--- config.mk ---
export PLATFORM = ihp-sg13g2
export DESIGN_NAME = regfile
export DESIGN_NICKNAME = d
export VERILOG_FILES = /design/src/rtl/regfile.sv
export SDC_FILE = /design/constraint.sdc
export NUM_CORES = 2
export LEC_CHECK = 0
export BUFFER_PORTS_ARGS = -buffer_cell sg13g2_buf_2
export CORE_MARGIN = 18
export CORE_UTILIZATION = 50
export DETAILED_ROUTE_END_ITERATION = 8
export PLACE_DENSITY = 0.68
export SETUP_SLACK_MARGIN = 0.5
export SKIP_CTS_REPAIR_TIMING = 1
export SYNTH_ARGS = -nofsm -noshare
export SYNTH_HDL_FRONTEND = slang
export SYNTH_SLANG_ARGS = --single-unit
export TNS_END_PERCENT = 10
--- constraint.sdc ---
create_clock -name clk -period 1.5 [get_ports clk]
set_input_delay 0.075 -clock clk [delete_from_list [all_inputs] [get_ports clk]]
set_output_delay 0.075 -clock clk [all_outputs]
set_load 0.005 [all_outputs]
--- src/rtl/regfile.sv ---
// GeMIPS 32 x 32-bit register file with one write port and two read ports.
// Reads bypass a same-cycle write, and the file emits a registered commit trace and a commit counter.
module regfile #(
  parameter int DATA_W = 32,
  parameter int ADDR_W = 5,
  parameter int CNT_W  = 32
) (
  input  logic              clk,
  input  logic              rst,
  input  logic              we_i,
  input  logic [ADDR_W-1:0] waddr_i,
  input  logic [DATA_W-1:0] wdata_i,
  input  logic              re1_i,
  input  logic [ADDR_W-1:0] raddr1_i,
  output logic [DATA_W-1:0] rdata1_o,
  input  logic              re2_i,
  input  logic [ADDR_W-1:0] raddr2_i,
  output logic [DATA_W-1:0] rdata2_o,
  output logic              dbg_we_o,
  output logic [ADDR_W-1:0] dbg_waddr_o,
  output logic [DATA_W-1:0] dbg_wdata_o,
  output logic [CNT_W-1:0]  commit_cnt_o
);

  localparam int NREGS = 2 ** ADDR_W;
  localparam int NPORTS = 2;
  localparam logic [CNT_W-1:0] CNT_ONE = {{(CNT_W-1){1'b0}}, 1'b1};

  logic commit;
  logic [DATA_W-1:0] regs [NREGS];

  assign commit = we_i && (waddr_i != '0) && !rst;

  // Storage is flops rather than block RAM because reset clears every entry in one cycle.
  for (genvar gi = 0; gi < NREGS; gi++) begin : gen_reg
    if (gi == 0) begin : gen_zero
      assign regs[gi] = '0;
    end else begin : gen_flop
      logic [DATA_W-1:0] q_reg;

      always_ff @(posedge clk) begin
        if (rst) begin
          q_reg <= '0;
        end else if (commit && (waddr_i == ADDR_W'(gi))) begin
          q_reg <= wdata_i;
        end
      end

      assign regs[gi] = q_reg;
    end
  end

  logic [NPORTS-1:0] re_vec;
  logic [ADDR_W-1:0] raddr_vec [NPORTS];

  assign re_vec       = {re2_i, re1_i};
  assign raddr_vec[0] = raddr1_i;
  assign raddr_vec[1] = raddr2_i;

  for (genvar gi = 0; gi < NPORTS; gi++) begin : gen_rd
    logic [DATA_W-1:0] data;

    // The $0 check comes before the bypass so a write to $0 never leaks onto a read port.
    always_comb begin
      data = '0;
      if (rst || !re_vec[gi] || (raddr_vec[gi] == '0)) begin
        data = '0;
      end else if (we_i && (raddr_vec[gi] == waddr_i)) begin
        data = wdata_i;
      end else begin
        data = regs[raddr_vec[gi]];
      end
    end
  end

  assign rdata1_o = gen_rd[0].data;
  assign rdata2_o = gen_rd[1].data;

  logic              dbg_we_reg;
  logic [ADDR_W-1:0] dbg_waddr_reg;
  logic [DATA_W-1:0] dbg_wdata_reg;
  logic [CNT_W-1:0]  commit_cnt_reg;

  // Address and data of the trace hold their last commit so a difftest can sample them lazily.
  always_ff @(posedge clk) begin
    if (rst) begin
      dbg_we_reg     <= 1'b0;
      dbg_waddr_reg  <= '0;
      dbg_wdata_reg  <= '0;
      commit_cnt_reg <= '0;
    end else begin
      dbg_we_reg <= commit;
      if (commit) begin
        dbg_waddr_reg  <= waddr_i;
        dbg_wdata_reg  <= wdata_i;
        commit_cnt_reg <= commit_cnt_reg + CNT_ONE;
      end
    end
  end

  assign dbg_we_o     = dbg_we_reg;
  assign dbg_waddr_o  = dbg_waddr_reg;
  assign dbg_wdata_o  = dbg_wdata_reg;
  assign commit_cnt_o = commit_cnt_reg;

endmodule

==> results.md <==
Drt:
- After detailed routing, the average wire length per cell comes to about 43 um.
- In the routed layout, each cell is associated on average with a via count of roughly 6.9.
- The number of DRC violations after detailed-routing iteration 0 is between 6k and 7k.
- The pre-antenna-repair detailed-routing pass consisted of 5 iterations.
- Once detail routing completed, the nets flagged for antenna violations numbered 0.
- The number of remaining DRC errors is 0.
- The routed wire length is 395 mm.
- Summing over every cut layer, the via total after detailed routing is ~63k.

Floorplan:
- In this run the vertical extent of the chip is between 500 and 600 um.
- The starting density of the core is between 50% and 60%.
- For this design the top-level I/O count stands at between 150 and 200.
- The number of standard-cell rows in the floorplan is between 100 and 150.
- The core region is 236000 um^2.
- The x dimension of the die is roughly 520 um.
- The floorplan die area is between 200000 and 300000 um^2.
- The inserted tap cell count is 0.

Timing:
- Setup violations remaining at the end of the flow were counted as 100.
- Setup repair after global routing could not meet its margin everywhere.
- For the pin with the worst max-slew slack, the measured transition is 506 ps.
- The count of final hold-check violations is 0.
- Timing would allow up to ~450 MHz.
- The remaining max-slew budget at the tightest pin is 79.8%.
- The max-fanout violation count is 1.
- In the post-route analysis, the smallest setup slack over all paths is -732 ps.
- The worst path uses 149% of the clock period.
- Across the routed clock network, the largest skew measured is 3.19 ps.
- After layout, the minimum clock period comes to roughly 2200 ps.
- The max-slew violation total from the final report is 0.

CTS:
- The cell at the root of the clock tree is buf_16.
- The source-to-sink clock delay at the later pin of the worst-skew pair is roughly 430 ps.
- After clock tree synthesis, the clock-pin slew on the worst setup and hold paths is ~20 ps.
- The CTS buffer count is ~180.
- No sink is reached through more buffers than the 4 on the longest clock path.
- The clock net sink count is roughly 1.1k.
- The clock tree from TritonCTS is built.
- The H-tree was split into 5 levels.

Placement:
- The count of placed standard cells including taps is about 8.8k.
- The congestion estimate from routability-driven global placement came to roughly 0.61.
- In this run the tool buffered the top-level ports with between 150 and 200 buffer cells.
- The estimated wirelength of the detail-placed design is about 310 mm.
- Prior to clock tree synthesis, the placed netlist has a worst setup slack of -1110 ps.

Synthesis:
- Sequential cells were found to cover a little over two fifths of the synthesized design area.
- For this run, the number of Yosys warnings is 1.
- The number of library cell types mapped by synthesis is 41.
- Yosys attributes the largest share of cell area to dfrbpq_1 44%, nand2_1 13%, mux4_1 13%, a21oi_1 7.8%, buf_8 4.1%.
- The total of flip-flops plus latches after synthesis is roughly 1.1k.
- Counting every instance in the synthesized netlist gives about 6.7k.
- The share of the synthesized area in the top cell type is ~44%.
- Of all cell types, the one taking the most synthesized area is dfrbpq_1.
- The synthesized cell area is approximately 120000 um^2.
- In this run the mean area of a mapped cell was around 18 um^2.

Finish:
- The proportion of layout cells with a drive suffix above 1 is about a fifth.
- The finished layout holds 9113 standard cells, fillers aside.
- The final net count is around 9k.
- The growth of design area from synthesis to finish is 25.9%.
- 0 antenna diodes ended up in the layout.
- Counting the fill cells in the layout gives 11.4k.
- The post-route core utilization is between 60% and 70%.
- The register with the most flip-flops in the layout has 992 of them.

Power and ir drop:
- The analysis attributes to cell leakage a power of around 6500 nW.
- The switching power summed over all nets is around 0.013 W.
- In this run, the combinational gates consume around 8.5% of the power.
- The worst vdd rail ir drop is roughly 25 mV.
- In this run switching power makes up between 10% and 20% of total power.
- The portion of total power attributed to sequential cells is between 50% and 60%.
- Cell internal power was estimated by the tool at ~0.060 W.
- The final total power is just over 0.07 W.
- Power spread over the standard cell area amounts to 484 nW/um^2.
- Of the total power, the clock network draws about two fifths.

Worst setup path:
- The start point of the critical path is raddr2_i[4].
- At the worst endpoint, the arrival time is approximately 2200 ps.
- The kind of critical path is in2out.
- The worst register-to-register path has a setup slack of about 260 ps.
- The data required time at the worst endpoint is between 1000 and 1500 ps.
- The number of cells on the worst reg-to-reg path is 7.
- The largest driver fanout on the critical path is 7.
- The worst reg2reg path endpoint is commit_cnt_o[21].
- The type of origin of the critical path is an input pin.
- The category of the worst setup path capture point is an output port.
- The last element of the critical path is rdata2_o[1].
- The worst register-to-register path begins at commit_cnt_o[8].

Global routing:
- The number of antenna violations at the first check in global routing is 3.
- Summed over all layers, the global routing overflow is 0.
- The maximum number of pins on one net before global-route repair is 17.
- The number of global-route vias before repair was 58.8k.
- The all-layer global routing usage is 17.8%.
- The global-route wire length before repair is approximately 540 mm.

Outcome:
- The checks that failed: max-fanout violations, negative setup slack.
- The run finished, with violations left.

Run:
- The tool flagged a number of max-cap violations equal to 0.

Worst hold path:
- The worst hold path belongs to the class in2reg.
## per-layer routing
metal   routed length (um)  share of wire, %  track usage [%]
Metal5                5930               1.5            0.648
Metal4               45000                11             2.80
Metal3              176000                45             29.1
Metal2              168000                43             39.6
## Yosys cell counts (all sizes together)
cell type	count
dfrbpq	1062
xnor2	11
a21o	13
and3	3
or4	9
nor2	158
a21oi	1111
nor3	82
a22oi	33
nor4	37
nand4	40
mux2	153
nor2b	36
and2	18
xor2	15
nand3b	8
tiehi	1
o21ai	150
nand2b	96
mux4	406
nand2	2184
and4	9
or2	60
a221oi	99
or3	16
inv	27
buf	801
nand3	50
## how the worst min path moves through the flow
| stage | endpoint | from | slack [ps] | depth (start not counted) |
|---|---|---|---|---|
| after CTS | gen_reg[15].gen_flop.q_reg[28] | wdata_i[28] | -200 | 3 |
| after global routing | dbg_waddr_o[1] | waddr_i[1] | -20 | 4 |
| after global placement | dbg_wdata_o[23] | dbg_wdata_o[23] | 290 | 2 |
| after floorplan | dbg_we_o | dbg_we_o | 230 | 0 |
| final | gen_reg[30].gen_flop.q_reg[15] | wdata_i[15] | 60 | 3 |
| after detailed placement | dbg_wdata_o[0] | dbg_wdata_o[0] | 290 | 2 |
## layout make-up
cell class              instances  area [um^2]  area share (%)
clock buffers                 187         8480            5.67
clock inverters                 1         7.26         0.00485
inverters                      27          167           0.112
multi-input cells            4797        55300            37.0
flip-flops and latches       1062        52400            35.0
tie cells                    1062         7710            5.15
repair buffers               1977        25500            17.1
## cells by family (layout without fill, tap and decap cells)
group / Yosys count / count (layout) / share of synthesized area (%)
flops: 1062 / 1062 / 43.8
mux: 559 / 559 / 15.4
buf+inv: 828 / 2192 / 10.5
simple gates: 2806 / 2806 / 18.3
other cells: 1 / 1062 / 0.00611
xor+xnor: 26 / 26 / 0.318
compound gates: 1406 / 1406 / 11.7
## power groups by stage
| stage | Sequential [W] | Clock, W | Combinational (W) |
|---|---|---|---|
| floorplan | 0.0389 | 0 | 0.00350 |
| global placement | 0.0389 | 0 | 0.00558 |
| detailed placement | 0.0389 | 0 | 0.00561 |
| CTS | 0.0386 | 0.0274 | 0.00564 |
| global route | 0.0387 | 0.0285 | 0.00634 |
| finish | 0.0387 | 0.0277 | 0.00614 |
## worst max-delay path, cell delays in order
cell	delay, ps
buf_2	150
or2_2	210
nor2_1	80
buf_1	180
buf_4	160
a221oi_1	330
nand4_1	200
o21ai_1	450
buf_4	230
buf_8	70
## through the flow
step	area [um^2]	TNS, ps	hold slack, ps
4_1_cts	146000	-39230	-204
3_5_place_dp	137000	-68280	290
5_1_grt	150000	-26560	-15.5
3_3_place_gp	137000	-47930	286
2_1_floorplan	127000	0	230
6_report	150000	-19260	63.9
## cell usage in the layout, fill, tap and decap left out, drive strengths merged, types with 40 or more instances in the layout
master | synthesis | layout
dfrbpq | 1062 | 1062
a221oi | 99 | 99
nor2 | 158 | 158
nand2 | 2184 | 2184
nand3 | 50 | 50
tiehi | 1 | 1062
dlygate4sd3 | 0 | 43
nand4 | 40 | 40
or2 | 60 | 60
mux4 | 406 | 406
nor3 | 82 | 82
a21oi | 1111 | 1111
buf | 801 | 2121
o21ai | 150 | 150
nand2b | 96 | 96
mux2 | 153 | 153
Note: power is estimated with default switching activity, not from simulation.
